This run uses the ASAP7 PDK with modified .lib files. The gates' delay, capacitance and power values were changed, so the results differ from those of the original ASAP7. The other PDK files (.lef, .gds, wire RC) are unchanged.

$ cat config.mk
export PLATFORM = asap7
export DESIGN_NAME = product_accumulator_flat
export DESIGN_NICKNAME = d
export VERILOG_FILES = /design/src/rtl/mult_acc_pkg.sv /design/src/rtl/product_accumulator_if.sv /design/src/rtl/acc_out_hold.sv /design/src/rtl/product_accumulator.sv /design/src/flat_wrapper.sv
export SDC_FILE = /design/constraint.sdc
export NUM_CORES = 1
export LEC_CHECK = 0
export BUFFER_PORTS_ARGS = -buffer_cell BUFx2_ASAP7_75t_R
export CAP_MARGIN = 10
export CORE_UTILIZATION = 35
export CORNER = TC
export CTS_BUF_LIST = BUFx16f_ASAP7_75t_R
export DETAILED_ROUTE_END_ITERATION = 6
export HOLD_SLACK_MARGIN = 15.0
export PLACE_DENSITY = 0.64
export SLEW_MARGIN = 20
export SYNTH_ARGS = -nofsm -noshare
export SYNTH_HDL_FRONTEND = slang
export SYNTH_SLANG_ARGS = --single-unit
export TC_NLDM_LIB_FILES = /design/modified/asap7sc7p5t_AO_RVT_TT_nldm_211120.lib /design/modified/asap7sc7p5t_INVBUF_RVT_TT_nldm_220122.lib /design/modified/asap7sc7p5t_OA_RVT_TT_nldm_211120.lib /design/modified/asap7sc7p5t_SIMPLE_RVT_TT_nldm_211120.lib /design/modified/asap7sc7p5t_SEQ_RVT_TT_nldm_220123.lib
$ cat constraint.sdc
# times in ps, capacitances in fF
create_clock -name clk -period 590 [get_ports clk]
set_clock_uncertainty 10 [all_clocks]
set_input_delay 0 -clock clk [delete_from_list [all_inputs] [get_ports clk]]
set_output_delay 0 -clock clk [all_outputs]
set_load 10 [all_outputs]
$ cat src/rtl/mult_acc_pkg.sv
// Shared constants, state encoding and width helper for the product accumulator
// and the multiplier that feeds it.
package mult_acc_pkg;

    localparam int unsigned FRAME_LEN_DEF = 16;
    localparam int unsigned ACC_W_DEF     = 72;
    localparam int unsigned DIN_W         = 64;

    typedef enum logic {
        ST_IDLE = 1'b0,
        ST_ACC  = 1'b1
    } acc_state_e;

    // Bits needed to hold values 0..v-1 (minimum 1).
    function automatic int unsigned clog2(input int unsigned v);
        int unsigned r;
        r = 0;
        while ((64'd1 << r) < 64'(v)) begin
            r = r + 1;
        end
        return (r == 0) ? 1 : r;
    endfunction

endpackage

$ cat src/rtl/product_accumulator_if.sv
// Product input stream, abort, and result handshake of the product accumulator.
interface product_accumulator_if
    import mult_acc_pkg::*;
#(
    parameter int unsigned ACC_W = ACC_W_DEF
);
    logic [DIN_W-1:0] din;
    logic             din_vld;
    logic             acc_clr;
    logic [ACC_W-1:0] dout;
    logic             dout_vld;
    logic             dout_rdy;
    logic             busy;
    logic             err_ovf;

    modport master (
        output din, din_vld, acc_clr, dout_rdy,
        input  dout, dout_vld, busy, err_ovf
    );

    modport slave (
        input  din, din_vld, acc_clr, dout_rdy,
        output dout, dout_vld, busy, err_ovf
    );
endinterface

$ cat src/rtl/acc_out_hold.sv
// One-deep result holding register with valid/ready handshake and a sticky
// flag for results overwritten before they were accepted.
module acc_out_hold #(
    parameter int unsigned W = 72
) (
    input  logic         clk,
    input  logic         rst,
    input  logic         load_i,
    input  logic [W-1:0] sum_i,
    input  logic         rdy_i,
    output logic [W-1:0] dout_o,
    output logic         vld_o,
    output logic         err_ovf_o
);

    logic [W-1:0] dout_q, dout_d;
    logic         vld_q, vld_d;
    logic         err_q, err_d;

    always_ff @(posedge clk) begin
        if (rst) begin
            dout_q <= '0;
            vld_q  <= 1'b0;
            err_q  <= 1'b0;
        end else begin
            dout_q <= dout_d;
            vld_q  <= vld_d;
            err_q  <= err_d;
        end
    end

    // A new sum always wins; it is an overflow only if the old one is still unaccepted.
    always_comb begin
        dout_d = dout_q;
        vld_d  = vld_q;
        err_d  = err_q;
        if (load_i) begin
            dout_d = sum_i;
            vld_d  = 1'b1;
            if (vld_q && !rdy_i) begin
                err_d = 1'b1;
            end
        end else if (vld_q && rdy_i) begin
            vld_d = 1'b0;
        end
    end

    assign dout_o    = dout_q;
    assign vld_o     = vld_q;
    assign err_ovf_o = err_q;

endmodule

$ cat src/rtl/product_accumulator.sv
// Sums FRAME_LEN unsigned 64-bit products per frame and hands each frame sum
// to a one-deep output register; accumulation never stalls on the output.
module product_accumulator
    import mult_acc_pkg::*;
#(
    parameter int unsigned FRAME_LEN = FRAME_LEN_DEF,
    parameter int unsigned ACC_W     = ACC_W_DEF
) (
    input  logic clk,
    input  logic rst,
    product_accumulator_if.slave bus
);

    localparam int unsigned CNT_W = clog2(FRAME_LEN);

    acc_state_e       state_q, state_d;
    logic [ACC_W-1:0] acc_q, acc_d;
    logic [CNT_W-1:0] cnt_q, cnt_d;
    logic             busy_q;
    logic [ACC_W-1:0] sum_c;
    logic             done_c;

    always_ff @(posedge clk) begin
        if (rst) begin
            state_q <= ST_IDLE;
            acc_q   <= '0;
            cnt_q   <= '0;
            busy_q  <= 1'b0;
        end else begin
            state_q <= state_d;
            acc_q   <= acc_d;
            cnt_q   <= cnt_d;
            busy_q  <= (state_d == ST_ACC);
        end
    end

    assign sum_c = acc_q + ACC_W'(bus.din);

    // Abort beats everything, including a beat arriving in the same cycle.
    always_comb begin
        state_d = state_q;
        acc_d   = acc_q;
        cnt_d   = cnt_q;
        done_c  = 1'b0;
        if (bus.acc_clr) begin
            state_d = ST_IDLE;
            acc_d   = '0;
            cnt_d   = '0;
        end else if (bus.din_vld) begin
            case (state_q)
                ST_IDLE: begin
                    acc_d   = ACC_W'(bus.din);
                    cnt_d   = CNT_W'(1);
                    state_d = ST_ACC;
                end
                ST_ACC: begin
                    if (cnt_q == CNT_W'(FRAME_LEN - 1)) begin
                        done_c  = 1'b1;
                        acc_d   = '0;
                        cnt_d   = '0;
                        state_d = ST_IDLE;
                    end else begin
                        acc_d = sum_c;
                        cnt_d = cnt_q + CNT_W'(1);
                    end
                end
                default: state_d = ST_IDLE;
            endcase
        end
    end

    acc_out_hold #(
        .W(ACC_W)
    ) u_out_hold (
        .clk       (clk),
        .rst       (rst),
        .load_i    (done_c),
        .sum_i     (sum_c),
        .rdy_i     (bus.dout_rdy),
        .dout_o    (bus.dout),
        .vld_o     (bus.dout_vld),
        .err_ovf_o (bus.err_ovf)
    );

    assign bus.busy = busy_q;

endmodule

$ cat src/flat_wrapper.sv
// flat-port wrapper written by rule: the top's interface ports become plain ports
module product_accumulator_flat import mult_acc_pkg::*;
#(
    parameter int unsigned FRAME_LEN = FRAME_LEN_DEF,
    parameter int unsigned ACC_W     = ACC_W_DEF
)
  (clk, rst, bus_din, bus_din_vld, bus_acc_clr, bus_dout_rdy, bus_dout, bus_dout_vld, bus_busy, bus_err_ovf);
  product_accumulator_if #(.ACC_W(ACC_W)) bus_i ();
  input  logic clk;
  input  logic rst;
  input wire logic [$bits(bus_i.din)-1:0] bus_din;
  input wire logic [$bits(bus_i.din_vld)-1:0] bus_din_vld;
  input wire logic [$bits(bus_i.acc_clr)-1:0] bus_acc_clr;
  input wire logic [$bits(bus_i.dout_rdy)-1:0] bus_dout_rdy;
  output wire logic [$bits(bus_i.dout)-1:0] bus_dout;
  output wire logic [$bits(bus_i.dout_vld)-1:0] bus_dout_vld;
  output wire logic [$bits(bus_i.busy)-1:0] bus_busy;
  output wire logic [$bits(bus_i.err_ovf)-1:0] bus_err_ovf;
  assign bus_i.din = bus_din;
  assign bus_i.din_vld = bus_din_vld;
  assign bus_i.acc_clr = bus_acc_clr;
  assign bus_i.dout_rdy = bus_dout_rdy;
  assign bus_dout = bus_i.dout;
  assign bus_dout_vld = bus_i.dout_vld;
  assign bus_busy = bus_i.busy;
  assign bus_err_ovf = bus_i.err_ovf;
  product_accumulator #(.FRAME_LEN(FRAME_LEN), .ACC_W(ACC_W)) u_core (.clk(clk), .rst(rst), .bus(bus_i));
endmodule
$ cat asap7_excerpts/config.mk
# Some lines of asap7/config.mk
# A value set with ?= is a default, which the design's own settings replace.
export DONT_USE_CELLS          = *x1p*_ASAP7* *xp*_ASAP7*
export DONT_USE_CELLS          += SDF* ICG*
export IO_PLACER_H             ?= M4
export IO_PLACER_V             ?= M5
export PLACE_DENSITY ?= 0.60
export MIN_ROUTING_LAYER       ?= M2
export MIN_CLK_ROUTING_LAYER   ?= M4
export MAX_ROUTING_LAYER       ?= M7
$ cat asap7_excerpts/tech.lef
# Some lines of asap7/lef/asap7_tech_1x_201209.lef
LAYER M2
  TYPE ROUTING ;
  DIRECTION HORIZONTAL ;
  WIDTH 0.018 ;
  PITCH 0.045 0.036 ;
END M2
LAYER M3
  TYPE ROUTING ;
  DIRECTION VERTICAL ;
  PITCH 0.036 ;
  WIDTH 0.018 ;
END M3
LAYER M4
  TYPE ROUTING ;
  DIRECTION HORIZONTAL ;
  PITCH 0.048 ;
  WIDTH 0.024 ;
END M4
LAYER M5
  TYPE ROUTING ;
  DIRECTION VERTICAL ;
  PITCH 0.048 ;
  WIDTH 0.024 ;
END M5
LAYER M6
  TYPE ROUTING ;
  DIRECTION HORIZONTAL ;
  PITCH 0.064 ;
  WIDTH 0.032 ;
END M6
LAYER M7
  TYPE ROUTING ;
  DIRECTION VERTICAL ;
  PITCH 0.064 ;
  WIDTH 0.032 ;
  TYPE ROUTING ;
  DIRECTION VERTICAL ;
END M7
# Some lines of asap7/lef/asap7sc7p5t_28_R_1x_220121a.lef
SITE asap7sc7p5t
  CLASS CORE ;
  SIZE 0.054 BY 0.270 ;
END asap7sc7p5t
$ cat asap7_excerpts/setRC.tcl
# Some lines of asap7/setRC.tcl
# Resistance in kohm and capacitance in fF, per um of wire. Final timing uses extracted values instead.
set_layer_rc -layer M2 -resistance 4.62311E-02 -capacitance 1.84542E-01
set_layer_rc -layer M3 -resistance 3.63251E-02 -capacitance 1.53955E-01
set_layer_rc -layer M4 -resistance 2.03083E-02 -capacitance 1.89434E-01
set_layer_rc -layer M5 -resistance 1.93005E-02 -capacitance 1.71593E-01
set_layer_rc -layer M6 -resistance 1.18619E-02 -capacitance 1.76146E-01
set_layer_rc -layer M7 -resistance 1.25311E-02 -capacitance 1.47030E-01
set_wire_rc -signal -resistance 3.23151E-02 -capacitance 1.73323E-01
set_wire_rc -clock -resistance 5.13971E-02 -capacitance 1.44549E-01
$ cat asap7_excerpts/modified/cells.lib
/* modified .lib (not the original values) */
/* An excerpt, not the whole library; the values are the modified ones that the flow read. Cells:
   for some kinds of gate, the type with the most total area after synthesis of run 1. Some cells of
   the worst setup path after layout of run 1 are included. Delay tables are given for some arcs of
   that path, cut to the rows and columns near its slews and loads. Where several tables fit an
   arc's edges, the slowest sets its delay; tables that set no delay on this path are left out. The
   other tables are samples, cut to their first index points. Units and nominal conditions, the same
   in each file, are given once. Everything else is left out. */
/* /design/modified/asap7sc7p5t_AO_RVT_TT_nldm_211120.lib (modified) */
library (asap7sc7p5t_AO_RVT_TT_nldm_211120) {
  delay_model : table_lookup;
  capacitive_load_unit (1,ff);
  leakage_power_unit : "1pW";
  time_unit : "1ps";
  voltage_unit : "1V";
  nom_voltage : 0.7;
  lu_table_template (delay_template_7x7_x1) {
    variable_1 : input_net_transition;
    variable_2 : total_output_net_capacitance;
  }
  cell (AO21x1_ASAP7_75t_R) {
    area : 0.08748;
    leakage_power () {
      value : 90.9998;
    }
    pin (Y) {
      direction : output;
      function : "(A1 * A2) + (B)";
      max_capacitance : 46.08;
    }
    pin (A1) {
      direction : input;
      capacitance : 0.489302;
    }
    pin (A2) {
      direction : input;
      capacitance : 0.501618;
    }
    pin (B) {
      direction : input;
      capacitance : 0.502249;
    }
  }
  cell (AOI21x1_ASAP7_75t_R) {
    area : 0.11664;
    pin (Y) {
      direction : output;
      function : "(!A1 * !B) + (!A2 * !B)";
      max_capacitance : 23.04;
      timing () {
        related_pin : "A1";
        timing_sense : negative_unate;
        timing_type : combinational;
        cell_rise (delay_template_7x7_x1) {
          index_1 ("10, 20, 40");
          index_2 ("0.36, 0.72");
          values ( \
            "6.54072, 7.59186", \
            "7.83309, 9.09848", \
            "9.67684, 11.2246" \
          );
        }
      }
    }
    pin (A1) {
      direction : input;
      capacitance : 0.979018;
    }
    pin (A2) {
      direction : input;
      capacitance : 0.847694;
    }
    pin (B) {
      direction : input;
      capacitance : 0.998246;
    }
  }
}
/* /design/modified/asap7sc7p5t_INVBUF_RVT_TT_nldm_220122.lib (modified) */
library (asap7sc7p5t_INVBUF_RVT_TT_nldm_211120) {
  lu_table_template (delay_template_7x7_x1) {
    variable_1 : input_net_transition;
    variable_2 : total_output_net_capacitance;
  }
  cell (BUFx2_ASAP7_75t_R) {
    area : 0.0729;
    leakage_power () {
      value : 80.4913;
    }
    pin (Y) {
      direction : output;
      function : "A";
      max_capacitance : 92.16;
      timing () {
        related_pin : "A";
        timing_sense : positive_unate;
        timing_type : combinational;
        cell_rise (delay_template_7x7_x1) {
          index_1 ("5, 10, 20");
          index_2 ("1.44, 2.88, 5.76");
          values ( \
            "11.4832, 13.7314, 17.7828", \
            "12.6886, 14.8896, 19.0152", \
            "14.8792, 17.0951, 21.1285" \
          );
        }
      }
    }
    pin (A) {
      direction : input;
      capacitance : 0.59305;
    }
  }
  cell (INVx1_ASAP7_75t_R) {
    area : 0.04374;
    leakage_power () {
      value : 33.7648;
    }
    pin (Y) {
      direction : output;
      function : "!A";
      max_capacitance : 46.08;
      timing () {
        related_pin : "A";
        timing_sense : negative_unate;
        timing_type : combinational;
        cell_rise (delay_template_7x7_x1) {
          index_1 ("10, 20, 40, 80");
          index_2 ("0.72, 1.44, 2.88");
          values ( \
            "6.00256, 8.01497, 11.9459", \
            "7.99931, 10.5353, 14.6036", \
            "10.826, 14.282, 19.4829", \
            "14.5478, 19.4051, 26.7311" \
          );
        }
      }
    }
    pin (A) {
      direction : input;
      capacitance : 0.51454;
    }
  }
}
/* /design/modified/asap7sc7p5t_OA_RVT_TT_nldm_211120.lib (modified) */
library (asap7sc7p5t_OA_RVT_TT_nldm_211120) {
  lu_table_template (delay_template_7x7_x1) {
    variable_1 : input_net_transition;
    variable_2 : total_output_net_capacitance;
  }
  cell (OA211x2_ASAP7_75t_R) {
    area : 0.11664;
    leakage_power () {
      value : 102.99;
    }
    pin (Y) {
      direction : output;
      function : "(A1 * B * C) + (A2 * B * C)";
      max_capacitance : 92.16;
      timing () {
        related_pin : "A1";
        timing_sense : positive_unate;
        timing_type : combinational;
        cell_fall (delay_template_7x7_x1) {
          index_1 ("10, 20");
          index_2 ("2.88, 5.76");
          values ( \
            "39.0457, 45.7821", \
            "41.5509, 48.3116" \
          );
        }
      }
    }
    pin (A1) {
      direction : input;
      capacitance : 0.375831;
    }
    pin (A2) {
      direction : input;
      capacitance : 0.398019;
    }
    pin (B) {
      direction : input;
      capacitance : 0.303235;
    }
    pin (C) {
      direction : input;
      capacitance : 0.31143;
    }
  }
}
/* /design/modified/asap7sc7p5t_SIMPLE_RVT_TT_nldm_211120.lib (modified) */
library (asap7sc7p5t_SIMPLE_RVT_TT_nldm_211120) {
  lu_table_template (delay_template_7x7_x1) {
    variable_1 : input_net_transition;
    variable_2 : total_output_net_capacitance;
  }
  power_lut_template (power_template_7x7_x1) {
    variable_1 : input_transition_time;
    variable_2 : total_output_net_capacitance;
  }
  cell (AND2x2_ASAP7_75t_R) {
    area : 0.08748;
    leakage_power () {
      value : 62.9101;
    }
    pin (Y) {
      direction : output;
      function : "(A * B)";
      max_capacitance : 92.16;
      internal_power () {
        related_pin : "B";
        rise_power (power_template_7x7_x1) {
          index_1 ("5, 10");
          index_2 ("1.44, 2.88");
          values ( \
            "0.208365, 0.217799", \
            "0.204341, 0.21367" \
          );
        }
      }
    }
    pin (A) {
      direction : input;
      capacitance : 0.420494;
    }
    pin (B) {
      direction : input;
      capacitance : 0.4579;
    }
  }
  cell (AND3x4_ASAP7_75t_R) {
    area : 0.20412;
    pin (Y) {
      direction : output;
      function : "(A * B * C)";
      max_capacitance : 184.32;
      timing () {
        related_pin : "A";
        timing_sense : positive_unate;
        timing_type : combinational;
        cell_rise (delay_template_7x7_x1) {
          index_1 ("10, 20, 40");
          index_2 ("2.88, 5.76");
          values ( \
            "17.6854, 20.37", \
            "19.5941, 22.3689", \
            "23.2377, 25.9794" \
          );
        }
      }
    }
    pin (A) {
      direction : input;
      capacitance : 0.865573;
    }
    pin (B) {
      direction : input;
      capacitance : 0.828973;
    }
    pin (C) {
      direction : input;
      capacitance : 0.856768;
    }
  }
  cell (FAx1_ASAP7_75t_R) {
    area : 0.20412;
    pin (CON) {
      direction : output;
      function : "(!A * !B) + (!A * !CI) + (!B * !CI)";
      max_capacitance : 46.08;
      timing () {
        related_pin : "CI";
        timing_sense : negative_unate;
        timing_type : combinational;
        when : "(A * !B)";
        cell_fall (delay_template_7x7_x1) {
          index_1 ("10, 20");
          index_2 ("1.44, 2.88");
          values ( \
            "24.4827, 34.7262", \
            "28.3029, 38.6619" \
          );
        }
      }
    }
    pin (SN) {
      direction : output;
      function : "(A * B * !CI) + (A * !B * CI) + (!A * B * CI) + (!A * !B * !CI)";
      max_capacitance : 46.08;
    }
    pin (A) {
      direction : input;
      capacitance : 1.75388;
    }
    pin (B) {
      direction : input;
      capacitance : 1.91684;
    }
    pin (CI) {
      direction : input;
      capacitance : 1.43468;
    }
  }
  cell (MAJx2_ASAP7_75t_R) {
    area : 0.13122;
    leakage_power () {
      value : 129.783;
    }
    pin (Y) {
      direction : output;
      function : "(A * B) + (A * C) + (B * C)";
      max_capacitance : 92.16;
    }
    pin (A) {
      direction : input;
      capacitance : 0.573713;
    }
    pin (B) {
      direction : input;
      capacitance : 1.0826;
    }
    pin (C) {
      direction : input;
      capacitance : 0.92065;
    }
  }
  cell (NAND2x1_ASAP7_75t_R) {
    area : 0.08748;
    leakage_power () {
      value : 59.3031;
    }
    pin (Y) {
      direction : output;
      function : "(!A) + (!B)";
      max_capacitance : 46.08;
      timing () {
        related_pin : "A";
        timing_sense : negative_unate;
        timing_type : combinational;
        cell_rise (delay_template_7x7_x1) {
          index_1 ("5, 10, 20");
          index_2 ("0.72, 1.44");
          values ( \
            "10.1696, 13.0745", \
            "11.8506, 14.8509", \
            "15.4357, 18.3794" \
          );
        }
      }
    }
    pin (A) {
      direction : input;
      capacitance : 0.940674;
    }
    pin (B) {
      direction : input;
      capacitance : 0.940814;
    }
  }
  cell (NOR2x1_ASAP7_75t_R) {
    area : 0.08748;
    leakage_power () {
      value : 61.5471;
    }
    pin (Y) {
      direction : output;
      function : "(!A * !B)";
      max_capacitance : 46.08;
      timing () {
        related_pin : "A";
        timing_sense : negative_unate;
        timing_type : combinational;
        cell_rise (delay_template_7x7_x1) {
          index_1 ("5, 10, 20");
          index_2 ("0.72, 1.44");
          values ( \
            "7.50189, 9.76969", \
            "8.71725, 11.003", \
            "10.6469, 13.1903" \
          );
        }
      }
    }
    pin (A) {
      direction : input;
      capacitance : 1.09148;
    }
    pin (B) {
      direction : input;
      capacitance : 1.10873;
    }
  }
  cell (OR2x2_ASAP7_75t_R) {
    area : 0.08748;
    leakage_power () {
      value : 96.119;
    }
    pin (Y) {
      direction : output;
      function : "(A) + (B)";
      max_capacitance : 92.16;
    }
    pin (A) {
      direction : input;
      capacitance : 0.602993;
    }
    pin (B) {
      direction : input;
      capacitance : 0.619709;
    }
  }
  cell (OR3x1_ASAP7_75t_R) {
    area : 0.08748;
    pin (Y) {
      direction : output;
      function : "(A) + (B) + (C)";
      max_capacitance : 46.08;
      timing () {
        related_pin : "C";
        timing_sense : positive_unate;
        timing_type : combinational;
        cell_fall (delay_template_7x7_x1) {
          index_1 ("10, 20, 40");
          index_2 ("0.72, 1.44");
          values ( \
            "29.6555, 33.3242", \
            "31.7858, 35.4494", \
            "35.5474, 39.2472" \
          );
        }
      }
    }
    pin (A) {
      direction : input;
      capacitance : 0.703896;
    }
    pin (B) {
      direction : input;
      capacitance : 0.658144;
    }
    pin (C) {
      direction : input;
      capacitance : 0.658484;
    }
  }
  cell (XNOR2x2_ASAP7_75t_R) {
    area : 0.16038;
    leakage_power () {
      value : 99.3455;
    }
    pin (Y) {
      direction : output;
      function : "(A * B) + (!A * !B)";
      max_capacitance : 92.16;
      timing () {
        related_pin : "A";
        timing_sense : positive_unate;
        timing_type : combinational;
        when : "B";
        cell_rise (delay_template_7x7_x1) {
          index_1 ("5, 10, 20");
          index_2 ("1.44, 2.88");
          values ( \
            "18.9925, 22.1977", \
            "19.9939, 23.1987", \
            "21.9437, 25.1379" \
          );
        }
      }
      internal_power () {
        related_pin : "B";
        when : "!A";
        rise_power (power_template_7x7_x1) {
          index_1 ("5, 10, 20");
          index_2 ("1.44, 2.88, 5.76");
          values ( \
            "0.812887, 0.825898, 0.838683", \
            "0.806315, 0.818787, 0.831104", \
            "0.796637, 0.809109, 0.822127" \
          );
        }
      }
    }
    pin (A) {
      direction : input;
      capacitance : 1.13801;
    }
    pin (B) {
      direction : input;
      capacitance : 1.10021;
    }
  }
}
/* /design/modified/asap7sc7p5t_SEQ_RVT_TT_nldm_220123.lib (modified) */
library (asap7sc7p5t_SEQ_RVT_TT_nldm_220123) {
  lu_table_template (delay_template_7x7) {
    variable_1 : input_net_transition;
    variable_2 : total_output_net_capacitance;
  }
  power_lut_template (passive_power_template_7x1) {
    variable_1 : input_transition_time;
  }
  cell (DFFHQNx1_ASAP7_75t_R) {
    area : 0.2916;
    leakage_power () {
      value : 126.355;
    }
    pin (QN) {
      direction : output;
      function : "IQN";
      max_capacitance : 46.08;
      timing () {
        related_pin : "CLK";
        timing_sense : non_unate;
        timing_type : rising_edge;
        cell_fall (delay_template_7x7) {
          index_1 ("5, 10");
          index_2 ("1.44, 2.88");
          values ( \
            "35.4404, 41.2614", \
            "36.6565, 42.4782" \
          );
        }
      }
    }
    pin (CLK) {
      direction : input;
      capacitance : 0.517462;
      internal_power () {
        when : "(!D * !QN)";
        fall_power (passive_power_template_7x1) {
          index_1 ("5, 10");
          values ( \
            "0.872232, 0.867016" \
          );
        }
      }
    }
    pin (D) {
      direction : input;
      capacitance : 0.609116;
    }
    ff (IQN,IQNN) {
      clocked_on : "CLK";
      next_state : "!D";
    }
  }
}
# results with the modified .lib
# --- Word-level counts from Yosys, hierarchy flattened ---
# Cells that the tools add are included.
# Widths: inputs -> output; s select.
op_classes:
  addsub: 2
  multipliers: 0
  n_div: 0
  order_cmp: 0
  n_eq_ne: 1
  shift: 0
  mux: 12
  bitwise: 1
  reduce_logical: 6
op_table:
  columns: ["op", "n"]
  rows:
  - ["$pmux 72 s2", 1]
  - ["$add 72x64->72", 1]
  - ["$mux 72", 1]
  - ["$pmux 4 s2", 1]
  - ["$mux 1", 7]
  - ["$add 4x1->4 const B", 1]
  - ["$eq 4x4->1 const B", 1]
  - ["$mux 4", 1]
  - ["$logic_and 1x1->1", 2]
  - ["$pmux 1 s2", 1]
  - ["$reduce_and 2->1", 1]
  - ["$reduce_bool 2->1", 1]
  - ["$reduce_or 2->1", 1]
  - ["$logic_not 1->1", 1]
  - ["$not 1->1", 1]
word_totals:
  ff_bits: 151
  latchBits: 0
  ramBits: 0
  rom_bits: 0
  inputBits: 69
  out_inout_bits: 75
  word_cells: 28
  mem_count: 0

# --- Logic depth before layout (Yosys ltp) ---
# Gate-level depths: netlist of run 1.
depth:
  word_depth: 6
  depth_mapped: 18
  ltp_nobuf: 16

# --- Hierarchy ---
# Synthesis of run 1 repeated with hierarchy kept, for this count alone.
hier_totals:
  hier_cells: 1490
  area_unflattened_um2: 179.859
by_module_without_submodules:
  columns: ["module", "n_inst", "cells_each", "area_per_inst_um2", "seq_area_each_um2"]
  rows:
  - ["product_accumulator", 1, 1097, 131.001, 22.453]
  - ["acc_out_hold", 1, 393, 48.858, 21.578]

# --- Least setup slack after synthesis of run 1 ---
# OpenSTA, ideal clock, no wires.
synth_path:
  path_type: "reg2reg"
  startpoint: "register u_core.acc_q[0]"
  endpoint: "register u_core.acc_q[70]"
  setup_ps: 14.2
  t_arrival_ps: 387.3
  required_ps: 565.8
  setup_slack_ps: 178.4
  path_stages_with_launch: 17
  n_path_buf: 1
  period_less_slack_ps: 411.6
  path_cell_list: "DFFHQNx1 INVx1 AND2x2 FAx1 INVx1 AND3x4 AO21x1 AOI21x1 OA211x2 OAI21x1 AOI211x1 OA21x2 OA21x2 BUFx6f OR4x1 OR3x1 AOI21x1"
synth_via:
  elab_chain_cells: 3
synth_rtl:
  columns: ["item", "line", "source"]
  rows:
  - ["start, declared", "product_accumulator.sv:17", "logic [ACC_W-1:0] acc_q, acc_d;"]
  - ["start signal, assigned", "product_accumulator.sv:26", "acc_q <= '0;"]
  - ["start signal, assigned", "product_accumulator.sv:31", "acc_q <= acc_d;"]
  - ["$add 72x64->72", "product_accumulator.sv:37", "assign sum_c = acc_q + ACC_W'(bus.din);"]
  - ["$mux 72", "product_accumulator.sv:57", "if (cnt_q == CNT_W'(FRAME_LEN - 1)) begin"]
  - ["$pmux 72 s2", "product_accumulator.sv:50", "case (state_q)"]
# No other way between the ends.
# A chain may end at the register's enable or synchronous reset.

# --- Worst setup path in the final report of run 1 ---
# Ends and elaborated chain as after synthesis.

# --- The excerpt's cells in the synthesized netlist of run 1 ---
synth_cell_usage:
  columns: ["cell", "n", "area_um2"]
  rows:
  - ["DFFHQNx1", 151, 44.032]
  - ["XNOR2x2", 102, 16.359]
  - ["AND2x2", 179, 15.659]
  - ["OA211x2", 101, 11.781]
  - ["BUFx2", 132, 9.623]
  - ["AO21x1", 98, 8.573]
  - ["INVx1", 186, 8.136]
  - ["NAND2x1", 81, 7.086]
  - ["MAJx2", 44, 5.774]
  - ["NOR2x1", 51, 4.461]
  - ["AOI21x1", 21, 2.449]
  - ["OR2x2", 27, 2.362]
  - ["OR3x1", 17, 1.487]
  - ["AND3x4", 1, 0.204]
  - ["FAx1", 1, 0.204]
  - ["types not in the excerpt (21)", 324, 42.092]
  - ["total", 1516, 180.282]

# --- Cell delays on the worst setup path of the routed design of run 1 ---
# Loads are pin plus wire capacitance. Wire resistance can move a delay away from a plain table lookup.
layout_path_start:
  path_type: "reg2reg"
  launch_clk_at_ps: 42.4
layout_arcs:
  columns: ["cell", "pins", "edge_in_out", "wire_delay_in_ps", "input_slew_ps", "output_load_fF", "arc_delay_ps"]
  rows:
  - ["DFFHQNx1", "CLK to QN", "rise to fall", 0.0, 9.3, 2.15, 39.3]
  - ["INVx1", "A to Y", "fall to rise", 0.1, 21.4, 1.01, 9.2]
  - ["AND2x2", "A to Y", "rise to rise", 0.0, 10.3, 2.26, 15.1]
  - ["FAx1", "CI to CON", "rise to fall", 0.1, 10.2, 1.59, 25.6]
  - ["INVx1", "A to Y", "fall to rise", 0.0, 39.7, 1.06, 12.4]
  - ["AND3x4", "A to Y", "rise to rise", 0.1, 13.9, 2.27, 17.8]
  - ["AO21x1", "B to Y", "rise to rise", 0.1, 8.8, 1.11, 11.5]
  - ["AOI21x1", "A1 to Y", "rise to fall", 0.1, 10.3, 3.12, 11.4]
  - ["OA211x2", "A1 to Y", "fall to fall", 0.3, 17.2, 3.46, 42.1]
  - ["OAI21x1", "A1 to Y", "fall to rise", 0.4, 24.1, 3.74, 29.8]
  - ["AOI211x1", "A1 to Y", "rise to fall", 0.9, 44.2, 2.75, 24.3]
  - ["OA21x2", "A1 to Y", "fall to fall", 0.5, 33.4, 4.48, 39.5]
  - ["OA21x2", "A1 to Y", "fall to fall", 0.4, 24.0, 4.77, 37.7]
  - ["OR4x1", "D to Y", "fall to fall", 0.6, 25.2, 3.36, 53.8]
  - ["OR3x1", "C to Y", "fall to fall", 0.3, 33.7, 1.10, 36.3]
  - ["AOI21x1", "A1 to Y", "fall to rise", 0.1, 16.5, 0.66, 8.4]
layout_capture:
  t_arrival_ps: 460.6
  required_ps: 607.8
  setup_slack_ps: 147.1

# results with the modified .lib
==> flow_summary.yaml, run 1 <==
critical_path:
  crit_fanout: 6
  cp-start-kind: "flop"
  worst_r2r_path_depth: 15
  r2r_start: "u_core.acc_q[0]"
  crit_type: "reg -> reg"
  crit_path_end_kind: "flop"
  rrSetupSlack_ps: 147
  timing.rr.end: "u_core.acc_q[70]"
  cp_slowest_cell: "OR4x1"
  crit_start: "u_core.acc_q[0]"
  worstPathRequired_ps: 608
  cp_data_arrival_time_ps: 461
  cp_slowest_stage_delay_ps: 54
  path_cells: "INVx1 > AND2x2 > FAx1 > INVx1 > AND3x4 > AO21x1 > AOI21x1 > OA211x2 > OAI21x1 > AOI211x1 > OA21x2 > OA21x2 > OR4x1 > OR3x1 > AOI21x1"
clock_network:
  cts_max_path_buffers: 2
  cts_tree: "done"
  clk-insertion-delay-late_ps: 57
  path_clk_slew_ps: 11
  numClockSinks: 151
  htree_levels: 4
  cts_inserted_buffers: 17
  cts_resized: 0
  root_buffer: "BUFx16f"
grt:
  grt_start_max_net_pins: 65
  grt_use_total: 0.0900
  grt_pass1_vias: 13300
  grt_pass1_wl_um: 7020
  grt-ovfl-total: 0
layout:
  num-fill-cells: 2590
  fin_nets: 1853
  n_antenna_cell: 0
  stdcell_count: 1959
  drive_above_1_share: 0.567
  area_delta_synth_final_pct: 16.7
placement:
  gp_congestion: 0.577
  hpwl_um: 3260
  dp_cells: 1696
  io_buffers: 143
timing:
  drv_slew: 0
  tightest_slew_ps: 176
  finalSetupViolCount: 0
  max_slew_margin: 0.451
  final_hold_viol_count: 0
  setup_tns_ps: 0
  timing.fmax_mhz: 2260
  rsz0062_at_grt: "no"
  period_share: 0.751
  final.min_clock_period_ps: 443
min_path:
  hold_class: "in -> reg"
  min_to: "u_core.acc_q[41]"
  whs_path_depth: 7
  hp-start: "bus_din[41]"
die:
  fp.dieW_um: 24.7
  io_pins: 144
  core_area_sq_um: 507
  initial_core_util: 0.356
  rows: 83
  die_area_sq_um: 610
  die_h_um: 24.7
routing:
  drc_errors: 0
  avgViaCountPerCell: 7.49
  wirelength_um: 4620
  routedLengthm2_um: 1890
  dr.pass1.iters: 4
  drtIter0Drc: 324
  vias: 14700
  postRouteAntennaNets: 0
  wl_m4_um: 394
  m3_length_um: 2250
  routedWlPerCell_um: 2.36
yosys:
  yosys-top-cells-area: "DFFHQNx1 (24%), XNOR2x2 (9.1%), AND2x2 (8.7%)"
  yosysWarnings: 1
  synthFlopType: "DFFHQNx1"
  synth_area_sq_um: 180
  ys_seq_area_frac: 0.244
  yosysTopAreaCellShare: 0.244
  syn_avg_cell_area_sq_um: 0.119
  synthCells: 1516
  synth_cell_types: 36
  synth_nets: 1586
  ys_ff_latch: 151
  yosysTopAreaCell: "DFFHQNx1"
  async_flop_share: 0
power_and_ir_drop:
  leakage_nw: 119
  vdd_drop_max_mv: 2.24
  powerDensity_nw_per_um2: 5750
flow_run:
  drv_cap: 0
run_status:
  outcome: "finished, final reports clean"
[cells in the mapped netlist, types with 21 or more instances]
master / instances
AND2x2: 179
AND3x1: 54
AO21x1: 98
AO221x1: 41
AO222x2: 25
AO22x1: 23
AOI21x1: 21
BUFx2: 132
DFFHQNx1: 151
INVx1: 186
MAJx2: 44
NAND2x1: 81
NOR2x1: 51
OA211x2: 101
OA21x2: 66
OR2x2: 27
XNOR2x2: 102
XOR2x2: 45
[sequential cells by signal, summed over array words and instances, names as in the netlist]
register	flops
u_core.acc_q	72
u_core.bus.busy	1
u_core.cnt_q	4
u_core.u_out_hold.dout_o	72
u_core.u_out_hold.err_ovf_o	1
u_core.u_out_hold.vld_o	1
[worst max-delay path, delay by kind of cell (launching register included)]
kind	cells	cell delay, ps
AOI/OAI and AO/OA	8	205
and+or+nand+nor	4	123
adders and majority gates	1	26
DFF	1	39
buffers and inverters	2	22
[worst max path at each step]
stage,end,cells after the start
after CTS,u_core.acc_q[70],15
after global routing,u_core.acc_q[70],15
after floorplan,u_core.acc_q[70],16
final,u_core.acc_q[70],15
after detailed placement,u_core.acc_q[70],15
after global placement,u_core.acc_q[70],15
[kinds of logic after synthesis]
group                    Yosys count  synth area share
AND/OR/NAND/NOR                  430             0.212
AO/OA/AOI/OAI                    419             0.276
buffers and inverters            321             0.101
flip-flops                       151             0.244
XOR/XNOR                         150             0.134
adder cells (fa/ha/maj)           45            0.0332
[power breakdown]
part	switching (W)	internal [W]	total [W]
Combinational	0.000116	0.000168	0.000285
Clock	0.000148	0.000283	0.000432
Sequential	0.00000795	0.000486	0.000493
Total	0.000273	0.000937	0.00121
[timing repair]
item | in CTS | in global routing
endpoints found under the setup margin | 0 | 0
hold buffers | 205 | 29
setup buffers | 0 | 0
hold endpoints to repair | 81 | 33
[stage by stage]
stage                     power [W]   util  setup WS [ps]  hold WS [ps]  cell area (sq um)
after floorplan            0.000720      -            178          7.65                180
after global placement     0.000754  0.367            156          17.7                186
after detailed placement   0.000755  0.367            149          18.1                186
after CTS                   0.00121  0.411            147          15.0                208
after global routing        0.00123  0.415            132          15.3                210
final                       0.00121  0.415            147          14.6                210
[routing by layer]
| metal | track usage | part of all wire | vias up |
|---|---|---|---|
| M2 | 0.213 | 0.41 | 8131 |
| M7 | 0 | 0 | - |
| M1 | - | - | 5691 |
| M6 | 0 | 0 | 0 |
| M3 | 0.184 | 0.49 | 755 |
| M5 | 0.0150 | 0.018 | 0 |
| M4 | 0.0239 | 0.085 | 91 |
[layout by cell type (no fill, tap or decap), types with 17 or more instances in the layout]
cell type and instances:
OR2x2 27, AND2x2 179, NOR2x1 51, NAND2x1 81, INVx1 188, AND3x1 54, OA21x2 66, DFFHQNx1 151
AO222x2 25, AO221x1 41, AOI21x1 21, XOR2x2 45, AO22x1 23, OA211x2 101, XNOR2x2 102, BUFx2 377
MAJx2 44, AO21x1 98, BUFx16f 21, OR3x1 17
[cell type report]
class	count	area (sq um)	area share
Multi-Input combinational cell	1044	118	0.561
Sequential cell	151	44.0	0.209
Timing Repair Buffer	383	28.0	0.133
Inverter	186	8.14	0.0387
Clock buffer	21	6.74	0.0320
Tap cell	166	4.84	0.0230
Clock inverter	8	0.539	0.00256
No activity file was read; power rests on OpenSTA's default activity.
==> run 2, diff against run 1 <==
--- a/config.mk
+++ b/config.mk
@@ -5,6 +5,7 @@
 export SDC_FILE = /design/constraint.sdc
 export NUM_CORES = 1
 export LEC_CHECK = 0
+export ABC_AREA = 1
 export BUFFER_PORTS_ARGS = -buffer_cell BUFx2_ASAP7_75t_R
 export CAP_MARGIN = 10
 export CORE_UTILIZATION = 35
==> constraint.sdc (replaced) <==
# times in ps, capacitances in fF
create_clock -name clk -period 460 [get_ports clk]
set_clock_uncertainty 10 [all_clocks]
set_input_delay 0 -clock clk [delete_from_list [all_inputs] [get_ports clk]]
set_output_delay 0 -clock clk [all_outputs]
set_load 10 [all_outputs]
# results with the modified .lib
==> run 2 against run 1 <==
  * Sequential cell count unchanged
  * Sequential power is 28% higher
  * Synthesized area rose by 15%
  * Sequential share of layout area fell by 3.6 points
  * Total power grew 31%
  * Combinational power increased by 34%
  * Utilization rose by 2.0 points
  * Global-route usage increased by 1.1 points
  * First-iteration DRC count is 40% lower
  * Count of clock-buffer cells in the layout fell by 1
  * Worst setup slack lost 42 ps
  * Critical path type unchanged
==> flow_summary.yaml, run 2 <==
layout:
  fin_nets: 2459
  num-fill-cells: 3107
  area_delta_synth_final_pct: 22.4
  final_common_cell: "BUFx2"
  final_cell_mix: "BUFx2 (497), INVx1 (389), AOI21x1 (281)"
  n_antenna_cell: 0
  drive_above_1_share: 0.429
die:
  fp.dieW_um: 26.4
  die_h_um: 26.4
  rows: 89
  initial_core_util: 0.356
  die_area_sq_um: 695
  core_area_sq_um: 584
  io_pins: 144
power_and_ir_drop:
  pwr-share-seq: 0.398
  vdd_drop_max_mv: 2.91
  p_comb_frac: 0.241
  p_sw_w: 0.000409
  powerDensity_nw_per_um2: 6230
  p_int_w: 0.00117
  p_sw_frac: 0.259
  clkPwrFrac: 0.360
  leakage_nw: 149
  power.total_w: 0.00158
clock_network:
  path_clk_slew_ps: 11
  numClockSinks: 151
  root_buffer: "BUFx16f"
  clk-insertion-delay-late_ps: 47
  cts_tree: "done"
  htree_levels: 4
  cts_max_path_buffers: 2
  cts_inserted_buffers: 17
run_status:
  outcome: "finished, final reports clean"
routing:
  avgViaCountPerCell: 6.82
  postRouteAntennaNets: 0
  drc_errors: 0
  vias: 17600
  dr.pass1.iters: 4
  wirelength_um: 5740
  routedWlPerCell_um: 2.23
  drtIter0Drc: 193
timing:
  timing.fmax_mhz: 2820
  final.min_clock_period_ps: 354
  tightest_slew_ps: 200
  final_hold_viol_count: 0
  finalSetupViolCount: 0
  drv_slew: 0
  max_slew_margin: 0.374
  setup_tns_ps: 0
  period_share: 0.770
  rsz0062_at_grt: "no"
placement:
  gp_congestion: 0.636
  io_buffers: 143
  hpwl_um: 4510
grt:
  grt_pass1_vias: 16600
  grt_start_max_net_pins: 66
  grt-ovfl-total: 0
  grt_use_total: 0.101
  grt_pass1_wl_um: 8800
yosys:
  syn_avg_cell_area_sq_um: 0.108
  netlist_top_cells_count: "INVx1 (390), AOI21x1 (281), AND2x2 (254)"
  synthCells: 1922
  ys_ff_latch: 151
  yosysWarnings: 1
  yosysTopAreaCellShare: 0.212
  yosys-top-cells-area: "DFFHQNx1 (21%), AOI21x1 (16%), AND2x2 (11%)"
  synth_nets: 1992
  synth_area_sq_um: 208
  async_flop_share: 0
  synthFlopType: "DFFHQNx1"
  ys_seq_area_frac: 0.212
  yosysMostFrequentCell: "INVx1"
  synth_cell_types: 35
  yosysTopAreaCell: "DFFHQNx1"
min_path:
  hold_class: "in -> reg"
critical_path:
  cp_data_arrival_time_ps: 375
  rrSetupSlack_ps: 106
  worstPathRequired_ps: 481
  crit_path_end_kind: "flop"
  crit_fanout: 36
  crit_type: "reg -> reg"
  cp-start-kind: "flop"
flow_run:
  drv_cap: 0
-- run 2: cell types whose count changed after synthesis, sizes merged, moves of 54 or more --
cell	change
NOR2	+94
BUF	-76
INV	+210
AOI21	+260
AOI22	+61
OA211	-98
AND2	+80
OAI21	+54
XNOR2	-61
-- run 2: worst paths after layout --
check,startpoint,endpoint,cells after the start
setup / recovery,u_core.cnt_q[0],u_core.acc_q[22],8
hold / removal,bus_din[45],u_core.acc_q[45],8
setup reg to reg,u_core.cnt_q[0],u_core.acc_q[22],8
hold reg to reg,u_core.cnt_q[2],u_core.cnt_q[2],1
-- run 2: power groups by stage --
| stage | Clock, W | Sequential (W) | Combinational [W] |
|---|---|---|---|
| after floorplan | 0 | 0.000642 | 0.000269 |
| after global placement | 0 | 0.000643 | 0.000319 |
| after detailed placement | 0 | 0.000643 | 0.000320 |
| after CTS | 0.000576 | 0.000632 | 0.000381 |
| after global routing | 0.000591 | 0.000631 | 0.000398 |
| final | 0.000570 | 0.000631 | 0.000382 |
-- run 2: critical path, stage by stage (launching register included) --
cell	delay [ps]
DFFHQNx1	45
NOR2x1	17
AND3x1	13
NOR2x1	10
AND2x2	47
INVx1	80
OA21x2	48
BUFx2	14
NOR2x1	6
-- run 2: cells by family (layout without fill, tap and decap cells) --
| kind of cell | Yosys count | after routing | synth area share |
|---|---|---|---|
| AOI/OAI and AO/OA | 660 | 660 | 0.363 |
| and+or+nand+nor | 553 | 553 | 0.238 |
| buffers and inverters | 455 | 935 | 0.106 |
| DFF | 151 | 151 | 0.212 |
| xor gates and xnor gates | 102 | 102 | 0.0795 |
| adders and majority gates | 1 | 1 | 0.000983 |
-- run 2: routing by layer --
layer | routed length [um] | global-route usage | up-vias
M6 | 0 | 0 | 0
M5 | 143 | 0.0226 | 0
M1 | - | - | 7058
M2 | 2190 | 0.222 | 9577
M7 | 0 | 0 | -
M4 | 481 | 0.0285 | 125
M3 | 2930 | 0.215 | 840
-- run 2: layout make-up --
type / count / area [sq um] / area share
inverters: 396 / 17.4 / 0.0686
multi-input cells: 1316 / 142 / 0.557
flip-flops and latches: 151 / 44.0 / 0.173
clock buffers: 20 / 6.42 / 0.0252
repair buffers: 507 / 37.2 / 0.146
clock inverters: 12 / 2.39 / 0.00941
well taps: 178 / 5.19 / 0.0204
-- run 2: metrics by stage --
stage                     instances  area [sq um]  hold slack (ps)  worst slack [ps]  utilization
final                          2580           254             16.3               106        0.435
after global routing           2580           254             16.6              99.7        0.435
after CTS                      2580           254             15.0               124        0.435
after detailed placement       2194           220             7.78               141        0.376
after global placement         2194           220             7.66               145        0.376
after floorplan                1922           208            -6.77               198            -
-- run 2: what timing repair did --
item / 4_1_cts / 5_1_grt
hold buffers: 354 / 0
hold endpoints to repair: 121 / 0
resized for setup: 0 / 0
setup buffers: 0 / 0
==> run 3, diff against run 2 <==
==> constraint.sdc (replaced) <==
# times in ps, capacitances in fF
create_clock -name clk -period 350 [get_ports clk]
set_clock_uncertainty 10 [all_clocks]
set_input_delay 0 -clock clk [delete_from_list [all_inputs] [get_ports clk]]
set_output_delay 0 -clock clk [all_outputs]
set_load 10 [all_outputs]
# results with the modified .lib
==> run 3 against run 2 <==
  * Clock power is 38% higher
  * Worst setup slack worse by 59 ps
  * Sequential cell count stayed put
  * Register-to-register slack worse by 59 ps
  * Combinational power is 33% higher
  * Global-route usage is 0.087 points higher
  * Critical path depth is 9 higher
  * Via count is 0.42% higher
  * Sequential power is 32% higher
  * Largest cell class unchanged
  * Highest routed layer is now M6
==> flow_summary.yaml, run 3 (synthesis results as in run 2) <==
timing:
  rsz0062_at_grt: "no"
  period_share: 0.868
  final.min_clock_period_ps: 304
  timing.final.ws_setup_ps: 46.3
  setup_tns_ps: 0
  tightest_slew_ps: 162
  timing.fmax_mhz: 3290
  finalSetupViolCount: 0
  max_slew_margin: 0.494
  final_hold_viol_count: 0
  timing.hold.ws_ps: 15.9
  drv_slew: 0
critical_path:
  timing.rr.end: "u_core.acc_q[56]"
  crit_path_end_kind: "flop"
  cp_data_arrival_time_ps: 327
  cp_slowest_stage_delay_ps: 39
  cp_slowest_cell: "DFFHQNx1"
  path_cells: "INVx1 > AND2x2 > FAx1 > AOI21x1 > AOI21x1 > INVx1 > NAND2x2 > AOI21x1 > INVx2 > NAND2x1 > AOI21x1 > INVx1 > NAND2x1 > AND3x1 > OAI21x1 > AOI21x1 > BUFx2"
  crit_type: "reg -> reg"
  crit_fanout: 3
  cp-start-kind: "flop"
  crit_start: "u_core.acc_q[0]"
  worst_r2r_path_depth: 17
  worstPathRequired_ps: 373
  r2r_start: "u_core.acc_q[0]"
  crit_top_cell: "AOI21x1"
  rrSetupSlack_ps: 46
die:
  io_pins: 144
  rows: 89
  initial_core_util: 0.356
  die_h_um: 26.4
  die_area_sq_um: 695
  fp.dieW_um: 26.4
  core_area_sq_um: 584
layout:
  drive_above_1_share: 0.431
  multi_input_area_sq_um: 142
  final_cell_mix: "BUFx2 (500), INVx1 (389), AOI21x1 (281)"
  seq_area_sq_um: 44.0
  fin_nets: 2467
  n_antenna_cell: 0
  area_delta_synth_final_pct: 23.0
  num-fill-cells: 3058
  final_common_cell: "BUFx2"
min_path:
  min_to: "u_core.acc_q[61]"
  whs_path_depth: 8
  hp-start: "bus_din[61]"
  hold_class: "in -> reg"
routing:
  vias: 17700
  drtIter0Drc: 179
  avgViaCountPerCell: 6.83
  postRouteAntennaNets: 0
  routedWlPerCell_um: 2.25
  drc_errors: 0
  wirelength_um: 5820
  dr.pass1.iters: 4
clock_network:
  htree_levels: 4
  cts_max_path_buffers: 2
  root_buffer: "BUFx16f"
  cts_resized: 0
  cts_tree: "done"
  numClockSinks: 151
  cts_inserted_buffers: 17
  path_clk_slew_ps: 9
  clk-insertion-delay-late_ps: 46
power_and_ir_drop:
  leakage_nw: 150
  pwr-share-seq: 0.390
  p_comb_frac: 0.238
  p_sw_w: 0.000540
  powerDensity_nw_per_um2: 8320
  clkPwrFrac: 0.371
  vdd_drop_max_mv: 4.63
  p_int_w: 0.00159
  p_sw_frac: 0.254
grt:
  grt_pass1_wl_um: 8860
  grt_use_total: 0.102
  grt-ovfl-total: 0
  grt_start_max_net_pins: 56
  grt_pass1_vias: 16800
run_status:
  outcome: "finished, final reports clean"
flow_run:
  drv_cap: 0
placement:
  hpwl_um: 4590
  io_buffers: 143
  dp_worst_setup_slack_ps: 61.8
  gp_congestion: 0.647
[run 3: cell types whose count changed in the layout (fill, tap and decap cells not counted)]
cell | previous run | this run
BUFx16f | 20 | 22
BUFx2 | 497 | 500
BUFx6f | 1 | 6
CKINVDCx5p33 | 5 | 2
CKINVDCx6p67 | 0 | 2
INVx2 | 8 | 9
INVx4 | 4 | 2
[run 3: worst max-delay path: cells and delay by family (launching register included)]
kind                       cells  cell delay (ps)
and+or+nand+nor                5               83
buffers and inverters          5               53
adders and majority gates      1               33
AOI/OAI and AO/OA              6               72
DFF                            1               39
[run 3: power by group through the flow]
stage / clock network (W) / logic, W / registers, W
after global placement: 0 / 0.000423 / 0.000845
after CTS: 0.000794 / 0.000504 / 0.000830
final: 0.000789 / 0.000507 / 0.000830
after detailed placement: 0 / 0.000425 / 0.000845
after global routing: 0.000812 / 0.000526 / 0.000830
after floorplan: 0 / 0.000353 / 0.000844
[run 3: how the worst max path moves through the flow]
| stage | cells past startpoint | slack (ps) | to |
|---|---|---|---|
| 2_1_floorplan | 16 | 88 | u_core.acc_q[56] |
| 3_3_place_gp | 16 | 65 | u_core.acc_q[56] |
| 3_5_place_dp | 16 | 62 | u_core.acc_q[56] |
| 4_1_cts | 9 | 49 | u_core.acc_q[22] |
| 5_1_grt | 17 | 38 | u_core.acc_q[56] |
| 6_report | 17 | 46 | u_core.acc_q[56] |
[run 3: cell type report]
class,instances,area share
Sequential cell,151,0.172
Tap cell,178,0.0203
Timing Repair Buffer,515,0.149
Clock buffer,22,0.0276
Inverter,396,0.0683
Multi-Input combinational cell,1316,0.554
Clock inverter,10,0.00788
[run 3: repair_timing]
action                    in CTS  in global routing
setup buffers                  0                  0
hold endpoints to repair     130                  1
hold buffers                 356                  1
[run 3: layer usage]
layer	wire (um)	GRT usage	share of wire
M2	2200	0.223	0.38
M3	2960	0.217	0.51
M4	493	0.0270	0.085
M5	160	0.0246	0.027
M6	6	0	0.0010
M7	0	0	0
[run 3: stage by stage]
stage	instance area, sq um	utilization	power, W	cells
2_1_floorplan	208	-	0.00120	1922
3_5_place_dp	220	0.377	0.00127	2199
3_3_place_gp	220	0.377	0.00127	2199
6_report	255	0.437	0.00213	2588
5_1_grt	255	0.437	0.00217	2588
4_1_cts	255	0.437	0.00213	2587
